This design was run with a modified .lib file in place of the original IHP SG13G2 PDK's. Gate delays, capacitances and power were changed (see the excerpt below), so these are not the results of the original IHP SG13G2. The PDK's .lef, .gds and wire RC files are unchanged.

--- config.mk ---
export PLATFORM = ihp-sg13g2
export DESIGN_NAME = alu_muldiv
export DESIGN_NICKNAME = d
export VERILOG_FILES = /design/src/rtl/alu_muldiv.sv
export SDC_FILE = /design/constraint.sdc
export NUM_CORES = 2
export LEC_CHECK = 0
export BUFFER_PORTS_ARGS = -buffer_cell sg13g2_buf_2
export CORE_MARGIN = 25
export CORE_UTILIZATION = 50
export CTS_BUF_LIST = sg13g2_buf_16
export CTS_CLUSTER_SIZE = 7
export DETAILED_ROUTE_END_ITERATION = 10
export LIB_FILES = /design/modified/sg13g2_stdcell_typ_1p20V_25C.lib
export PLACE_DENSITY = 0.7
export SLEW_MARGIN = 10
export SYNTH_ARGS = -nofsm -noshare
export SYNTH_HDL_FRONTEND = slang
export SYNTH_SLANG_ARGS = --single-unit
--- constraint.sdc ---
create_clock -name clk -period 3.39 [get_ports clk]
set_input_delay 0.678 -clock clk [delete_from_list [all_inputs] [get_ports clk]]
set_output_delay 0.678 -clock clk [all_outputs]
set_load 0.01 [all_outputs]
--- src/rtl/alu_muldiv.sv ---
// alu_muldiv: EX-stage execution unit for the MIPS pipeline.
// It contains a registered single-cycle ALU and an iterative multiply/divide
// sequencer that owns the architectural HI/LO registers.
// The multiply uses shift-add and the divide uses restoring subtraction.
// Both work on operand magnitudes and apply the sign correction in one
// final DONE cycle.
module alu_muldiv #(
  parameter int WIDTH   = 32,
  parameter int SHAMT_W = 5,
  parameter int IMM_W   = 16
) (
  input  logic             clk,
  input  logic             rst_n,
  input  logic             in_valid,
  output logic             in_ready,
  input  logic             flush,
  input  logic [4:0]       ALUCode,
  input  logic [WIDTH-1:0] A,
  input  logic [WIDTH-1:0] B,
  output logic [WIDTH-1:0] Result,
  output logic             res_valid,
  output logic             ovf,
  output logic             busy,
  output logic             md_done,
  output logic [WIDTH-1:0] HI,
  output logic [WIDTH-1:0] LO
);

  localparam logic [4:0] OP_ADD   = 5'd0;
  localparam logic [4:0] OP_AND   = 5'd1;
  localparam logic [4:0] OP_XOR   = 5'd2;
  localparam logic [4:0] OP_OR    = 5'd3;
  localparam logic [4:0] OP_NOR   = 5'd4;
  localparam logic [4:0] OP_SUB   = 5'd5;
  localparam logic [4:0] OP_ANDI  = 5'd6;
  localparam logic [4:0] OP_XORI  = 5'd7;
  localparam logic [4:0] OP_ORI   = 5'd8;
  localparam logic [4:0] OP_SLL   = 5'd16;
  localparam logic [4:0] OP_SRL   = 5'd17;
  localparam logic [4:0] OP_SRA   = 5'd18;
  localparam logic [4:0] OP_SLT   = 5'd19;
  localparam logic [4:0] OP_SLTU  = 5'd20;
  localparam logic [4:0] OP_MULT  = 5'd24;
  localparam logic [4:0] OP_MULTU = 5'd25;
  localparam logic [4:0] OP_DIV   = 5'd26;
  localparam logic [4:0] OP_DIVU  = 5'd27;
  localparam logic [4:0] OP_MFHI  = 5'd28;
  localparam logic [4:0] OP_MFLO  = 5'd29;
  localparam logic [4:0] OP_MTHI  = 5'd30;
  localparam logic [4:0] OP_MTLO  = 5'd31;

  typedef enum logic [1:0] {
    ST_IDLE = 2'd0,
    ST_RUN  = 2'd1,
    ST_DONE = 2'd2
  } state_t;

  // Two's-complement magnitude, only when the operand is signed and negative.
  function automatic logic [WIDTH-1:0] mag(input logic [WIDTH-1:0] v, input logic sgn);
    if (sgn && v[WIDTH-1]) begin
      return ~v + WIDTH'(1);
    end else begin
      return v;
    end
  endfunction

  // Conditional two's-complement negation used by the sign fixup.
  function automatic logic [WIDTH-1:0] cneg(input logic [WIDTH-1:0] v, input logic en);
    if (en) begin
      return ~v + WIDTH'(1);
    end else begin
      return v;
    end
  endfunction

  state_t             state;
  logic [SHAMT_W-1:0] cnt;
  logic [WIDTH-1:0]   hi_acc;   // product high half / partial remainder
  logic [WIDTH-1:0]   lo_acc;   // product low half / dividend-quotient shifter
  logic [WIDTH-1:0]   opd;      // |multiplicand| or |divisor|
  logic [WIDTH-1:0]   a_orig;   // raw dividend, returned in HI on divide by zero
  logic               is_div;
  logic               neg_q;    // negate product or quotient
  logic               neg_r;    // negate remainder (dividend was negative)
  logic               div0;

  logic             accept;
  logic             md_start;
  logic             md_signed;
  logic             md_div;
  logic [WIDTH-1:0] alu_res;
  logic             alu_ovf;
  logic             is_single;
  logic [WIDTH-1:0] sum;
  logic [WIDTH-1:0] dif;
  logic [WIDTH-1:0] imm;

  logic [WIDTH:0]   mul_sum;
  logic [WIDTH:0]   div_shift;
  logic [WIDTH:0]   div_trial;
  logic             div_borrow;
  logic             unused_trial_msb;
  logic [2*WIDTH-1:0] prod;

  assign in_ready  = ~busy;
  assign accept    = in_valid & in_ready & ~flush;
  assign md_start  = accept & ((ALUCode == OP_MULT) | (ALUCode == OP_MULTU) |
                               (ALUCode == OP_DIV)  | (ALUCode == OP_DIVU));
  assign md_signed = (ALUCode == OP_MULT) | (ALUCode == OP_DIV);
  assign md_div    = (ALUCode == OP_DIV) | (ALUCode == OP_DIVU);

  assign sum = A + B;
  assign dif = A - B;
  assign imm = {{(WIDTH-IMM_W){1'b0}}, B[IMM_W-1:0]};

  // Single-cycle ALU result and add/sub signed-overflow detection.
  always_comb begin
    alu_res   = {WIDTH{1'b0}};
    alu_ovf   = 1'b0;
    is_single = 1'b1;
    case (ALUCode)
      OP_ADD: begin
        alu_res = sum;
        alu_ovf = (A[WIDTH-1] == B[WIDTH-1]) && (sum[WIDTH-1] != A[WIDTH-1]);
      end
      OP_SUB: begin
        alu_res = dif;
        alu_ovf = (A[WIDTH-1] != B[WIDTH-1]) && (dif[WIDTH-1] != A[WIDTH-1]);
      end
      OP_AND:  alu_res = A & B;
      OP_XOR:  alu_res = A ^ B;
      OP_OR:   alu_res = A | B;
      OP_NOR:  alu_res = ~(A | B);
      OP_ANDI: alu_res = A & imm;
      OP_XORI: alu_res = A ^ imm;
      OP_ORI:  alu_res = A | imm;
      OP_SLL:  alu_res = B << A[SHAMT_W-1:0];
      OP_SRL:  alu_res = B >> A[SHAMT_W-1:0];
      OP_SRA:  alu_res = WIDTH'($signed(B) >>> A[SHAMT_W-1:0]);
      OP_SLT:  alu_res = {{(WIDTH-1){1'b0}}, ($signed(A) < $signed(B))};
      OP_SLTU: alu_res = {{(WIDTH-1){1'b0}}, (A < B)};
      OP_MFHI: alu_res = HI;
      OP_MFLO: alu_res = LO;
      default: is_single = 1'b0;
    endcase
  end

  // One multiply or divide iteration on the magnitude registers.
  always_comb begin
    mul_sum    = {1'b0, hi_acc};
    div_shift  = {hi_acc, lo_acc[WIDTH-1]};
    div_trial  = div_shift - {1'b0, opd};
    div_borrow = (div_shift < {1'b0, opd});
    prod       = {hi_acc, lo_acc};
    if (lo_acc[0]) begin
      mul_sum = {1'b0, hi_acc} + {1'b0, opd};
    end else begin
      mul_sum = {1'b0, hi_acc};
    end
  end

  assign unused_trial_msb = div_trial[WIDTH];

  // Registered ALU outputs; res_valid only on a single-cycle accept.
  always_ff @(posedge clk or negedge rst_n) begin
    if (!rst_n) begin
      Result    <= {WIDTH{1'b0}};
      res_valid <= 1'b0;
      ovf       <= 1'b0;
    end else if (accept && is_single) begin
      Result    <= alu_res;
      res_valid <= 1'b1;
      ovf       <= alu_ovf;
    end else begin
      res_valid <= 1'b0;
      ovf       <= 1'b0;
    end
  end

  // Mul/div sequencer IDLE->RUN->DONE, owning HI/LO and mthi/mtlo writes.
  always_ff @(posedge clk or negedge rst_n) begin
    if (!rst_n) begin
      state   <= ST_IDLE;
      cnt     <= {SHAMT_W{1'b0}};
      busy    <= 1'b0;
      md_done <= 1'b0;
      HI      <= {WIDTH{1'b0}};
      LO      <= {WIDTH{1'b0}};
      hi_acc  <= {WIDTH{1'b0}};
      lo_acc  <= {WIDTH{1'b0}};
      opd     <= {WIDTH{1'b0}};
      a_orig  <= {WIDTH{1'b0}};
      is_div  <= 1'b0;
      neg_q   <= 1'b0;
      neg_r   <= 1'b0;
      div0    <= 1'b0;
    end else begin
      md_done <= 1'b0;
      case (state)
        ST_IDLE: begin
          if (md_start) begin
            hi_acc <= {WIDTH{1'b0}};
            lo_acc <= mag(A, md_signed);
            opd    <= mag(B, md_signed);
            a_orig <= A;
            is_div <= md_div;
            neg_q  <= md_signed & (A[WIDTH-1] ^ B[WIDTH-1]);
            neg_r  <= md_signed & A[WIDTH-1];
            div0   <= md_div & (B == {WIDTH{1'b0}});
            cnt    <= SHAMT_W'(WIDTH-1);
            busy   <= 1'b1;
            state  <= ST_RUN;
          end else if (accept && (ALUCode == OP_MTHI)) begin
            HI <= A;
          end else if (accept && (ALUCode == OP_MTLO)) begin
            LO <= A;
          end else begin
            busy <= 1'b0;
          end
        end
        ST_RUN: begin
          if (flush) begin
            busy  <= 1'b0;
            state <= ST_IDLE;
          end else begin
            if (is_div) begin
              hi_acc <= div_borrow ? div_shift[WIDTH-1:0] : div_trial[WIDTH-1:0];
              lo_acc <= {lo_acc[WIDTH-2:0], ~div_borrow};
            end else begin
              hi_acc <= mul_sum[WIDTH:1];
              lo_acc <= {mul_sum[0], lo_acc[WIDTH-1:1]};
            end
            if (cnt == {SHAMT_W{1'b0}}) begin
              state <= ST_DONE;
            end else begin
              cnt <= cnt - SHAMT_W'(1);
            end
          end
        end
        ST_DONE: begin
          if (flush) begin
            busy  <= 1'b0;
            state <= ST_IDLE;
          end else begin
            if (!is_div) begin
              {HI, LO} <= neg_q ? (~prod + (2*WIDTH)'(1)) : prod;
            end else if (div0) begin
              HI <= a_orig;
              LO <= {WIDTH{1'b1}};
            end else begin
              HI <= cneg(hi_acc, neg_r);
              LO <= cneg(lo_acc, neg_q);
            end
            md_done <= 1'b1;
            busy    <= 1'b0;
            state   <= ST_IDLE;
          end
        end
        default: begin
          busy  <= 1'b0;
          state <= ST_IDLE;
        end
      endcase
    end
  end

endmodule

--- ihp-sg13g2_excerpts/config.mk ---
# From ihp-sg13g2/config.mk (excerpt)
# The design's config.mk overrides what is set with ?=.
export DONT_USE_CELLS += \
sg13g2_lgcp_1 \
sg13g2_sighold \
sg13g2_slgcp_1 \
sg13g2_dfrbp_2
export IO_PLACER_V ?= Metal2
export IO_PLACER_H ?= Metal3
export CORE_MARGIN ?= 17.5
export PLACE_DENSITY ?= 0.65
export MIN_ROUTING_LAYER    ?= Metal2
export MAX_ROUTING_LAYER    ?= Metal5
--- ihp-sg13g2_excerpts/tech.lef ---
# From ihp-sg13g2/lef/sg13g2_tech.lef (excerpt)
LAYER Metal1
  TYPE ROUTING ;
  DIRECTION HORIZONTAL ;
  PITCH 0.42 ;
  WIDTH 0.16 ;
END Metal1
LAYER Metal2
  TYPE ROUTING ;
  DIRECTION VERTICAL ;
  PITCH 0.48 ;
  WIDTH 0.20 ;
END Metal2
LAYER Metal3
  TYPE ROUTING ;
  DIRECTION HORIZONTAL ;
  PITCH 0.42 ;
  WIDTH 0.20 ;
END Metal3
LAYER Metal4
  TYPE ROUTING ;
  DIRECTION VERTICAL ;
  PITCH 0.48 ;
  WIDTH 0.20 ;
END Metal4
LAYER Metal5
  TYPE ROUTING ;
  DIRECTION HORIZONTAL ;
  PITCH 0.42 ;
  WIDTH 0.20 ;
END Metal5
# From ihp-sg13g2/lef/sg13g2_stdcell.lef (excerpt)
SITE CoreSite
  CLASS CORE ;
  SIZE 0.48 BY 3.78 ;
END CoreSite
--- ihp-sg13g2_excerpts/setRC.tcl ---
# From ihp-sg13g2/setRC.tcl (excerpt)
# Resistance in kohm and capacitance in pF, per um of wire. Final timing uses extracted values instead.
set_layer_rc -layer Metal2 -resistance 2.53519E-03 -capacitance 1.69121E-04
set_layer_rc -layer Metal3 -resistance 1.54329E-03 -capacitance 1.82832E-04
set_layer_rc -layer Metal4 -resistance 6.31424E-04 -capacitance 1.66454E-04
set_layer_rc -layer Metal5 -resistance 6.84051E-04 -capacitance 8.57431E-05
set_wire_rc -signal -resistance 2.07259E-03 -capacitance 1.73072E-04
set_wire_rc -clock -resistance 2.48603E-03 -capacitance 1.44812E-04
--- ihp-sg13g2_excerpts/modified/cells.lib ---
/* modified .lib: these are not the original PDK's values */
/* An excerpt, not the whole library; the values are the modified ones that the flow read. Cells:
   for some kinds of gate, the type with the most total area after synthesis. It also covers part of
   the worst setup path after layout. Delay tables are given for some arcs of that path, cut to the
   rows and columns near its slews and loads. Where several tables fit an arc's edges, the slowest
   sets its delay; tables that set no delay on this path are left out. The other tables are samples,
   cut to their first index points. Other cells, attributes and tables are omitted. */
/* /design/modified/sg13g2_stdcell_typ_1p20V_25C.lib (modified) */
library (sg13g2_stdcell_typ_1p20V_25C) {
  delay_model : table_lookup;
  capacitive_load_unit (1,pf);
  leakage_power_unit : "1pW";
  time_unit : "1ns";
  voltage_unit : "1V";
  nom_voltage : 1.2;
  power_lut_template (POWER_7x7ds1) {
    variable_1 : input_transition_time;
    variable_2 : total_output_net_capacitance;
  }
  lu_table_template (TIMING_DELAY_7x7ds1) {
    variable_1 : input_net_transition;
    variable_2 : total_output_net_capacitance;
  }
  power_lut_template (passive_POWER_7x1ds1) {
    variable_1 : input_transition_time;
  }
  cell (sg13g2_a21oi_1) {
    area : 9.072;
    cell_leakage_power : 238.112;
    pin (Y) {
      direction : "output";
      function : "!((A1*A2)+B1)";
      max_capacitance : 0.3;
      timing () {
        related_pin : "A1";
        timing_sense : negative_unate;
        timing_type : combinational;
        cell_rise (TIMING_DELAY_7x7ds1) {
          index_1 ("0.0186, 0.0966, 0.174");
          index_2 ("0.001, 0.0234");
          values ( \
            "0.0539467, 0.205508", \
            "0.083545, 0.242836", \
            "0.0997471, 0.27422" \
          );
        }
      }
    }
    pin (A1) {
      direction : "input";
      capacitance : 0.00256183;
      rise_capacitance : 0.00253803;
      fall_capacitance : 0.00258563;
    }
    pin (A2) {
      direction : "input";
      capacitance : 0.00259207;
      rise_capacitance : 0.00263145;
      fall_capacitance : 0.00255269;
    }
    pin (B1) {
      direction : "input";
      capacitance : 0.00244655;
      rise_capacitance : 0.00250648;
      fall_capacitance : 0.00238662;
    }
  }
  cell (sg13g2_and2_1) {
    area : 9.072;
    cell_leakage_power : 240.818;
    pin (X) {
      direction : "output";
      function : "(A*B)";
      max_capacitance : 0.3;
    }
    pin (A) {
      direction : "input";
      capacitance : 0.00266969;
      rise_capacitance : 0.00267159;
      fall_capacitance : 0.00266778;
    }
    pin (B) {
      direction : "input";
      capacitance : 0.00266293;
      rise_capacitance : 0.00271897;
      fall_capacitance : 0.00260688;
    }
  }
  cell (sg13g2_and4_2) {
    area : 16.3296;
    pin (X) {
      direction : "output";
      function : "(A*B*C*D)";
      max_capacitance : 0.6;
      timing () {
        related_pin : "A";
        timing_sense : positive_unate;
        timing_type : combinational;
        cell_rise (TIMING_DELAY_7x7ds1) {
          index_1 ("0.0186, 0.0966, 0.174");
          index_2 ("0.001, 0.0468");
          values ( \
            "0.21625, 0.367501", \
            "0.264824, 0.416406", \
            "0.307829, 0.460574" \
          );
        }
      }
    }
    pin (A) {
      direction : "input";
      capacitance : 0.00249235;
      rise_capacitance : 0.0024832;
      fall_capacitance : 0.00250152;
    }
    pin (B) {
      direction : "input";
      capacitance : 0.00261721;
      rise_capacitance : 0.00265831;
      fall_capacitance : 0.00257612;
    }
    pin (C) {
      direction : "input";
      capacitance : 0.00261491;
      rise_capacitance : 0.00266573;
      fall_capacitance : 0.00256409;
    }
    pin (D) {
      direction : "input";
      capacitance : 0.00262196;
      rise_capacitance : 0.00268266;
      fall_capacitance : 0.00256125;
    }
  }
  cell (sg13g2_buf_1) {
    area : 7.2576;
    cell_leakage_power : 237.182;
    pin (X) {
      direction : "output";
      function : "A";
      max_capacitance : 0.3;
    }
    pin (A) {
      direction : "input";
      capacitance : 0.002535;
      rise_capacitance : 0.00256786;
      fall_capacitance : 0.00250214;
    }
  }
  cell (sg13g2_buf_4) {
    area : 14.5152;
    pin (X) {
      direction : "output";
      function : "A";
      max_capacitance : 1.2;
      timing () {
        related_pin : "A";
        timing_sense : positive_unate;
        timing_type : combinational;
        cell_fall (TIMING_DELAY_7x7ds1) {
          index_1 ("0.174, 0.3294");
          index_2 ("0.001, 0.0936, 0.156");
          values ( \
            "0.12577, 0.193739, 0.229633", \
            "0.16124, 0.234102, 0.270119" \
          );
        }
      }
    }
    pin (A) {
      direction : "input";
      capacitance : 0.00414641;
      rise_capacitance : 0.0043223;
      fall_capacitance : 0.00397052;
    }
  }
  cell (sg13g2_dfrbpq_1) {
    area : 48.9888;
    cell_leakage_power : 536.042;
    pin (Q) {
      direction : "output";
      function : "IQ";
      max_capacitance : 0.3;
      timing () {
        related_pin : "CLK";
        timing_sense : non_unate;
        timing_type : rising_edge;
        cell_rise (TIMING_DELAY_7x7ds1) {
          index_1 ("0.0186, 0.0966");
          index_2 ("0.001, 0.0234");
          values ( \
            "0.187574, 0.265867", \
            "0.23266, 0.311642" \
          );
        }
      }
    }
    pin (CLK) {
      direction : "input";
      capacitance : 0.00293586;
      rise_capacitance : 0.00314751;
      fall_capacitance : 0.00268893;
      internal_power () {
        rise_power (passive_POWER_7x1ds1) {
          index_1 ("0.0186, 0.0966");
          values ( \
            "0.0114887, 0.0110869" \
          );
        }
      }
    }
    pin (D) {
      direction : "input";
      capacitance : 0.0015048;
      rise_capacitance : 0.0014941;
      fall_capacitance : 0.0015155;
    }
    pin (RESET_B) {
      direction : "input";
      capacitance : 0.00539186;
      rise_capacitance : 0.00540239;
      fall_capacitance : 0.00538308;
    }
    ff (IQ,IQN) {
      clear : "RESET_B'";
      clocked_on : "CLK";
      next_state : "D";
    }
  }
  cell (sg13g2_inv_1) {
    area : 5.4432;
    cell_leakage_power : 108.366;
    pin (Y) {
      direction : "output";
      function : "!(A)";
      max_capacitance : 0.3;
      timing () {
        related_pin : "A";
        timing_sense : negative_unate;
        timing_type : combinational;
        cell_rise (TIMING_DELAY_7x7ds1) {
          index_1 ("0.0186, 0.0966, 0.174");
          index_2 ("0.001, 0.0234, 0.039");
          values ( \
            "0.0296132, 0.122252, 0.184517", \
            "0.0573601, 0.183426, 0.248172", \
            "0.0712214, 0.231883, 0.304181" \
          );
        }
      }
    }
    pin (A) {
      direction : "input";
      capacitance : 0.00289612;
      rise_capacitance : 0.00294839;
      fall_capacitance : 0.00284387;
    }
  }
  cell (sg13g2_mux2_1) {
    area : 18.144;
    cell_leakage_power : 438.483;
    pin (X) {
      direction : "output";
      function : "(!S*A0)+(S*A1)";
      max_capacitance : 0.3;
      timing () {
        related_pin : "A0";
        timing_sense : positive_unate;
        timing_type : combinational;
        cell_rise (TIMING_DELAY_7x7ds1) {
          index_1 ("0.0186, 0.0966, 0.174");
          index_2 ("0.001, 0.0234");
          values ( \
            "0.106535, 0.201764", \
            "0.154424, 0.250102", \
            "0.187012, 0.283894" \
          );
        }
      }
    }
    pin (A0) {
      direction : "input";
      capacitance : 0.0030308;
      rise_capacitance : 0.00307708;
      fall_capacitance : 0.00298451;
    }
    pin (A1) {
      direction : "input";
      capacitance : 0.00314422;
      rise_capacitance : 0.00319032;
      fall_capacitance : 0.00309813;
    }
    pin (S) {
      direction : "input";
      capacitance : 0.00550484;
      rise_capacitance : 0.00555528;
      fall_capacitance : 0.00545439;
    }
  }
  cell (sg13g2_nand2_1) {
    area : 7.2576;
    cell_leakage_power : 111.306;
    pin (Y) {
      direction : "output";
      function : "!(A*B)";
      max_capacitance : 0.3;
      internal_power () {
        related_pin : "B";
        rise_power (POWER_7x7ds1) {
          index_1 ("0.0186, 0.0966");
          index_2 ("0.001, 0.0234");
          values ( \
            "0.0013427, 0.00144426", \
            "0.0012377, 0.00135056" \
          );
        }
      }
    }
    pin (A) {
      direction : "input";
      capacitance : 0.00239532;
      rise_capacitance : 0.00242994;
      fall_capacitance : 0.0023607;
    }
    pin (B) {
      direction : "input";
      capacitance : 0.00247184;
      rise_capacitance : 0.0025697;
      fall_capacitance : 0.00237397;
    }
  }
  cell (sg13g2_nand2_2) {
    area : 10.8864;
    pin (Y) {
      direction : "output";
      function : "!(A*B)";
      max_capacitance : 0.6;
      timing () {
        related_pin : "A";
        timing_sense : negative_unate;
        timing_type : combinational;
        cell_fall (TIMING_DELAY_7x7ds1) {
          index_1 ("0.0966, 0.174, 0.3294");
          index_2 ("0.001, 0.0468");
          values ( \
            "0.0613169, 0.214055", \
            "0.0761788, 0.259362", \
            "0.0961827, 0.330645" \
          );
        }
      }
    }
    pin (A) {
      direction : "input";
      capacitance : 0.00464104;
      rise_capacitance : 0.0047179;
      fall_capacitance : 0.00456419;
    }
    pin (B) {
      direction : "input";
      capacitance : 0.0047419;
      rise_capacitance : 0.00494042;
      fall_capacitance : 0.00454338;
    }
  }
  cell (sg13g2_nor2_1) {
    area : 7.2576;
    cell_leakage_power : 125.214;
    pin (Y) {
      direction : "output";
      function : "!(A+B)";
      max_capacitance : 0.3;
    }
    pin (A) {
      direction : "input";
      capacitance : 0.00249336;
      rise_capacitance : 0.00246999;
      fall_capacitance : 0.00251673;
    }
    pin (B) {
      direction : "input";
      capacitance : 0.00239363;
      rise_capacitance : 0.00245407;
      fall_capacitance : 0.00233318;
    }
  }
  cell (sg13g2_nor4_2) {
    area : 21.7728;
    pin (Y) {
      direction : "output";
      function : "!(A+B+C+D)";
      max_capacitance : 0.6;
      timing () {
        related_pin : "A";
        timing_sense : negative_unate;
        timing_type : combinational;
        cell_rise (TIMING_DELAY_7x7ds1) {
          index_1 ("0.0186, 0.0966, 0.174");
          index_2 ("0.001, 0.0468");
          values ( \
            "0.18015, 0.625505", \
            "0.221389, 0.667634", \
            "0.248369, 0.699279" \
          );
        }
      }
    }
    pin (A) {
      direction : "input";
      capacitance : 0.00472228;
      rise_capacitance : 0.00466773;
      fall_capacitance : 0.00477683;
    }
    pin (B) {
      direction : "input";
      capacitance : 0.00468807;
      rise_capacitance : 0.00467384;
      fall_capacitance : 0.00470229;
    }
    pin (C) {
      direction : "input";
      capacitance : 0.00465109;
      rise_capacitance : 0.00467412;
      fall_capacitance : 0.00462806;
    }
    pin (D) {
      direction : "input";
      capacitance : 0.00453786;
      rise_capacitance : 0.00468932;
      fall_capacitance : 0.00438639;
    }
  }
  cell (sg13g2_o21ai_1) {
    area : 9.072;
    cell_leakage_power : 131.706;
    pin (Y) {
      direction : "output";
      function : "!((A1+A2)*B1)";
      max_capacitance : 0.3;
      timing () {
        related_pin : "A2";
        timing_sense : negative_unate;
        timing_type : combinational;
        cell_fall (TIMING_DELAY_7x7ds1) {
          index_1 ("0.0966, 0.174");
          index_2 ("0.001, 0.0234");
          values ( \
            "0.0619399, 0.167054", \
            "0.0745186, 0.195675" \
          );
        }
      }
      internal_power () {
        related_pin : "B1";
        rise_power (POWER_7x7ds1) {
          index_1 ("0.0186, 0.0966");
          index_2 ("0.001, 0.0234, 0.039");
          values ( \
            "0.00176066, 0.00229458, 0.00228666", \
            "0.00160122, 0.0020492, 0.00208971" \
          );
        }
      }
    }
    pin (A1) {
      direction : "input";
      capacitance : 0.00357384;
      rise_capacitance : 0.00367203;
      fall_capacitance : 0.00347566;
    }
    pin (A2) {
      direction : "input";
      capacitance : 0.00354104;
      rise_capacitance : 0.00373919;
      fall_capacitance : 0.00334288;
    }
    pin (B1) {
      direction : "input";
      capacitance : 0.00340221;
      rise_capacitance : 0.0034976;
      fall_capacitance : 0.00330682;
    }
  }
  cell (sg13g2_or2_1) {
    area : 9.072;
    cell_leakage_power : 134.427;
    pin (X) {
      direction : "output";
      function : "(A+B)";
      max_capacitance : 0.3;
    }
    pin (A) {
      direction : "input";
      capacitance : 0.00291312;
      rise_capacitance : 0.00290197;
      fall_capacitance : 0.00292426;
    }
    pin (B) {
      direction : "input";
      capacitance : 0.0027106;
      rise_capacitance : 0.00277177;
      fall_capacitance : 0.00264942;
    }
  }
  cell (sg13g2_or4_1) {
    area : 14.5152;
    pin (X) {
      direction : "output";
      function : "(A+B+C+D)";
      max_capacitance : 0.3;
      timing () {
        related_pin : "C";
        timing_sense : positive_unate;
        timing_type : combinational;
        cell_fall (TIMING_DELAY_7x7ds1) {
          index_1 ("0.0186, 0.0966");
          index_2 ("0.001, 0.0234");
          values ( \
            "0.284267, 0.43242", \
            "0.328089, 0.477335" \
          );
        }
      }
    }
    pin (A) {
      direction : "input";
      capacitance : 0.00305366;
      rise_capacitance : 0.0030692;
      fall_capacitance : 0.00303812;
    }
    pin (B) {
      direction : "input";
      capacitance : 0.00294664;
      rise_capacitance : 0.00298805;
      fall_capacitance : 0.00290523;
    }
    pin (C) {
      direction : "input";
      capacitance : 0.00290798;
      rise_capacitance : 0.00296814;
      fall_capacitance : 0.00284784;
    }
    pin (D) {
      direction : "input";
      capacitance : 0.0028111;
      rise_capacitance : 0.00293415;
      fall_capacitance : 0.00268805;
    }
  }
  cell (sg13g2_xnor2_1) {
    area : 14.5152;
    cell_leakage_power : 410.958;
    pin (Y) {
      direction : "output";
      function : "!(A^B)";
      max_capacitance : 0.3;
    }
    pin (A) {
      direction : "input";
      capacitance : 0.00624019;
      rise_capacitance : 0.00627703;
      fall_capacitance : 0.00620335;
    }
    pin (B) {
      direction : "input";
      capacitance : 0.00564802;
      rise_capacitance : 0.00567167;
      fall_capacitance : 0.00562438;
    }
  }
  cell (sg13g2_xor2_1) {
    area : 14.5152;
    pin (X) {
      direction : "output";
      function : "(A^B)";
      max_capacitance : 0.3;
      timing () {
        related_pin : "B";
        timing_sense : positive_unate;
        timing_type : combinational;
        when : "!A";
        cell_rise (TIMING_DELAY_7x7ds1) {
          index_1 ("0.0186, 0.0966, 0.174");
          index_2 ("0.001, 0.0234");
          values ( \
            "0.0988136, 0.268418", \
            "0.140152, 0.312624", \
            "0.168258, 0.340829" \
          );
        }
      }
    }
    pin (A) {
      direction : "input";
      capacitance : 0.00637725;
      rise_capacitance : 0.00645315;
      fall_capacitance : 0.00630134;
    }
    pin (B) {
      direction : "input";
      capacitance : 0.00570053;
      rise_capacitance : 0.00579061;
      fall_capacitance : 0.00561044;
    }
  }
}
The following results are with the modified .lib, not the original.
# Cells and area after synthesis, for the excerpt's cell types

Cells by type:

| cell type        | number | area of all instances (µm²) |
|---|---|---|
| dfrbpq_1         | 239    | 11,708.3 |
| o21ai_1          | 528    | 4,790.0 |
| nand2_1          | 492    | 3,570.7 |
| buf_1            | 462    | 3,353.0 |
| xnor2_1          | 223    | 3,236.9 |
| mux2_1           | 152    | 2,757.9 |
| nor2_1           | 361    | 2,620.0 |
| a21oi_1          | 283    | 2,567.4 |
| xor2_1           | 75     | 1,088.6 |
| inv_1            | 146    | 794.7 |
| and2_1           | 52     | 471.7 |
| or2_1            | 48     | 435.5 |
| nor4_2           | 14     | 304.8 |
| buf_4            | 16     | 232.2 |
| or4_1            | 14     | 203.2 |
| nand2_2          | 4      | 43.5 |
| other types (22) | 978    | 11,209.6 |
| all cells        | 4,087  | 49,388.2 |

# Cell delays on the worst setup path of the routed design

With extracted wires. A load is pins plus wire; the timer also models wire resistance, so a delay can differ from the table's value at that load.

Kind: input to register
Arrival at the input port: 0.6780 ns

Arc by arc:

| cell type | pins    | transitions  | input wire delay (ns) | input slew (ns) | output load (pF) | cell delay (ns) | output arrival (ns) |
|---|---|---|---|---|---|---|---|
| buf_16    | A to X  | fall to fall | 0.0004                | 0.0009          | 0.0162           | 0.0580          | 0.7364 |
| nor4_2    | A to Y  | fall to rise | 0.0001                | 0.0186          | 0.0057           | 0.2263          | 0.9628 |
| buf_2     | A to X  | rise to rise | 0.0001                | 0.1779          | 0.0118           | 0.1371          | 1.1000 |
| and4_2    | A to X  | rise to rise | 0.0002                | 0.0415          | 0.0230           | 0.3029          | 1.4031 |
| nand2_2   | A to Y  | rise to fall | 0.0007                | 0.1206          | 0.0075           | 0.0890          | 1.4928 |
| or4_1     | C to X  | fall to fall | 0.0000                | 0.0639          | 0.0168           | 0.4148          | 1.9077 |
| nor3_2    | C to Y  | fall to rise | 0.0002                | 0.1502          | 0.0147           | 0.2371          | 2.1450 |
| nand3_1   | A to Y  | rise to fall | 0.0003                | 0.2232          | 0.0120           | 0.2273          | 2.3726 |
| buf_4     | A to X  | fall to fall | 0.0002                | 0.1865          | 0.0200           | 0.1425          | 2.5154 |
| nor3_2    | B to Y  | fall to rise | 0.0005                | 0.0362          | 0.0086           | 0.1693          | 2.6852 |
| nand2b_2  | B to Y  | rise to fall | 0.0000                | 0.1590          | 0.0116           | 0.1140          | 2.7992 |
| nor4_2    | A to Y  | fall to rise | 0.0001                | 0.0843          | 0.0105           | 0.3074          | 3.1068 |
| nand2_2   | A to Y  | rise to fall | 0.0001                | 0.2552          | 0.0094           | 0.1250          | 3.2320 |
| buf_2     | A to X  | fall to fall | 0.0000                | 0.0933          | 0.0102           | 0.1095          | 3.3415 |
| o21ai_1   | A2 to Y | fall to rise | 0.0001                | 0.0307          | 0.0070           | 0.1043          | 3.4458 |
| xor2_1    | B to X  | rise to rise | 0.0001                | 0.1093          | 0.0097           | 0.2114          | 3.6574 |
| o21ai_1   | A2 to Y | rise to fall | 0.0001                | 0.1556          | 0.0034           | 0.0840          | 3.7416 |

Data arrival time: 3.7416 ns
Data required time: 3.5316 ns
Slack: -0.2100 ns

The following results are with the modified .lib, not the original.
==> results.sh <==
export IMPL_status="finished, violations left"
export IMPL_violations="max-fanout violations, negative setup slack"
export IMPL_total_power_mw=14.0
export IMPL_setup_viol_count_final=38
export IMPL_timing_critical_path_max_delay_family="simple AND/OR/NAND/NOR gates"
export IMPL_clk_insertion_delay_late_ns=0.30
export IMPL_hp_class="flip-flop to flip-flop"
export IMPL_synth_top_area_cell="dfrbpq_1"
export IMPL_cts_buffers=44
export IMPL_cts_buffer_depth=3
export IMPL_cellPowerDensity_nw_per_um2=243
export IMPL_path_class="primary input to flip-flop"
export IMPL_vdd_drop_max_uv=6650
export IMPL_cp_arrival_ns=3.74
export IMPL_drive_above_1_share_pct=10.5
export IMPL_vias=33150
export IMPL_ctsHtreeMaxLevel=3
export IMPL_wire_per_inst_um=34.0
export IMPL_syn_inst=4087
export IMPL_synth_area_per_cell_um2=12.1
export IMPL_regArea_um2=11700
export IMPL_path_cells="buf_16 -> nor4_2 -> buf_2 -> and4_2 -> nand2_2 -> or4_1 -> nor3_2 -> nand3_1 -> buf_4 -> nor3_2 -> nand2b_2 -> nor4_2 -> nand2_2 -> buf_2 -> o21ai_1 -> xor2_1 -> o21ai_1"
export IMPL_die_area_um2=133000
export IMPL_drc=0
export IMPL_yosys_cell_count_top_type="o21ai_1"
export IMPL_cts_root_buf="buf_16"
export IMPL_synth_common_cells="528 x o21ai_1, 492 x nand2_1, 462 x buf_1, 361 x nor2_1, 283 x a21oi_1"
export IMPL_grt_use_total_pct=15.2
export IMPL_drv_cap=0
export IMPL_fin_util_pct=59.3
export IMPL_fmax_mhz=278
export IMPL_period_minus_slack_ns=3.60
export IMPL_multiInputGateArea_um2=33000
export IMPL_grt_pass1_vias=31004
export IMPL_cts_sinks=239
export IMPL_synth_top_area_share_pct=23.7
export IMPL_start_util_pct=50.8
export IMPL_synth_area_leaders="dfrbpq_1 24%, o21ai_1 9.7%, nand2_1 7.2%, buf_1 6.8%, xnor2_1 6.6%"
export IMPL_slowest_stage="or4_1"
export IMPL_relSlewSlack_pct=74.4
export IMPL_coreArea_um2=97200
export IMPL_cts_tree="done"
export IMPL_fillCellCount=5524
export IMPL_finalMaxSlewViolations=0
export IMPL_avgViaCountPerCell=6.96
export IMPL_drtPass1Iterations=5
export IMPL_overflow=0
export IMPL_dp_hpwl_um=133000
export IMPL_tap_cells=0
export IMPL_die_w_um=364
export IMPL_grt_pass1_wl_um=231000
export IMPL_hold_viol=0
export IMPL_netlist_area_um2=49400
export IMPL_num_rows=82
export IMPL_synth_cell_types=38
export IMPL_worst_slew_pin_slew_ns=0.642
export IMPL_io_buffers=173
export IMPL_yosysWarningCount=1
export IMPL_grt_max_degree=9
export IMPL_p_leak_nw=3680
export IMPL_ys_ff_latch=239
export IMPL_clkSlewWorstSetupHoldPaths_ns=0.02
export IMPL_gp_congestion=0.640
export IMPL_antenna_found_initial=0
export IMPL_ant_nets=0
export IMPL_io_pins=174
export IMPL_routed_wl_um=162000
export IMPL_synth_nets=4160
export IMPL_critPathLaunchType="primary input"
export IMPL_cp_end_kind="flip-flop"
export IMPL_seq_area_frac_synth_pct=23.7
export IMPL_fin_skew_ns=0.0160
export IMPL_synth_top_flop_cell="dfrbpq_1"
export IMPL_worst_path_max_fanout=3
export IMPL_path_buf_inv=4
export IMPL_nets=4832
export IMPL_layout_setup_ws_ns=-0.210
export IMPL_drt_initial_drc_count=3262
export IMPL_area_delta_synth_final_pct=16.7
export IMPL_max_stage_delay_ns=0.41
export IMPL_finalCritPeriodShare_pct=106
export IMPL_worstPathRequired_ns=3.53
export IMPL_rsz0062_at_grt="true"
export IMPL_drv_fanout=1
export IMPL_chipHeight_um=364
flip-flops by register name (all words and copies together), names as in the netlist, 2 cells and up:
signal / cells
opd: 32
a_orig: 32
HI: 32
lo_acc: 32
LO: 32
cnt: 5
Result: 32
state: 2
hi_acc: 32
where the power goes:
group	internal (mW)	switching, mW	total, mW
Sequential	4.90	0.527	5.42
Combinational	2.24	3.34	5.58
Clock	1.89	1.14	3.03
logic make-up after synthesis:
group	after synthesis	synth area share (%)
xor gates and xnor gates	298	8.76
and+or+nand+nor	1551	26.9
DFF	239	23.7
muxes	174	7.28
buffers and inverters	708	10.5
AOI/OAI and AO/OA	1117	22.9
final cells by class:
type / count / share of cell area (%)
antenna: 1 / 0.00945
clock buffer: 50 / 3.94
clock inverter: 1 / 0.00945
inverter: 149 / 1.42
multi-input combinational: 3140 / 57.2
sequential: 239 / 20.3
timing repair buffer: 1185 / 17.1
per-layer routing:
metal / vias up / track usage (%) / wire [µm]
Metal1: 15489 / - / -
Metal2: 15293 / 33.3 / 66100
Metal3: 2263 / 26.1 / 75500
Metal4: 105 / 2.17 / 19300
Metal5: - / 0.136 / 1190
worst paths after layout:
kind                       cells past startpoint        from  slack (ns)    endpoint
hold reg to reg                                2  a_orig[21]        0.33  a_orig[21]
min in group asynchronous                      1       rst_n        0.75  Result[19]
hold / removal                                 2  a_orig[21]        0.33  a_orig[21]
max in group asynchronous                      5       rst_n        1.72   lo_acc[0]
setup / recovery                              17        B[3]       -0.21     opd[30]
setup reg to reg                              16   lo_acc[3]       -0.20       HI[1]
worst register-to-register path: stages, from the launching register on:
cell	delay [ns]
dfrbpq_1	0.21
or4_1	0.42
nor4_2	0.23
nand4_1	0.22
buf_1	0.13
nor4_2	0.17
buf_2	0.18
nand3_1	0.22
or4_1	0.42
or2_1	0.26
buf_4	0.12
nor2b_2	0.16
nor2_2	0.16
a21oi_2	0.06
o21ai_1	0.13
a21oi_2	0.14
nand3b_1	0.20
repair_timing:
action                     CTS  global route
pin swaps                   47           131
resized for setup           20           135
hold buffers                 0             0
setup endpoints to repair   31            89
setup buffers               15            57
layout by cell type, fill, tap and decap left out, types with 151 or more instances in the layout:
cell type,count
buf_1,867
o21ai_1,528
nand2_1,475
nor2_1,341
buf_2,273
a21oi_1,265
dfrbpq_1,237
xnor2_1,223
nand3_1,157
mux2_1,151
through the flow:
step                      worst slack [ns]  instances  hold WS [ns]  area (µm²)  setup TNS [ns]
final                               -0.210       4765         0.330       57600           -4.16
after CTS                          -0.0637       4712         0.334       56400          -0.251
after global placement              -0.579       4647         0.321       53900           -6.95
after detailed placement            -0.648       4647         0.326       53900          -10.22
after global routing                -0.303       4764         0.352       57600          -11.69
after floorplan                   -0.00262       4087         0.309       49400        -0.00262
No activity file was read; power rests on OpenSTA's default activity.
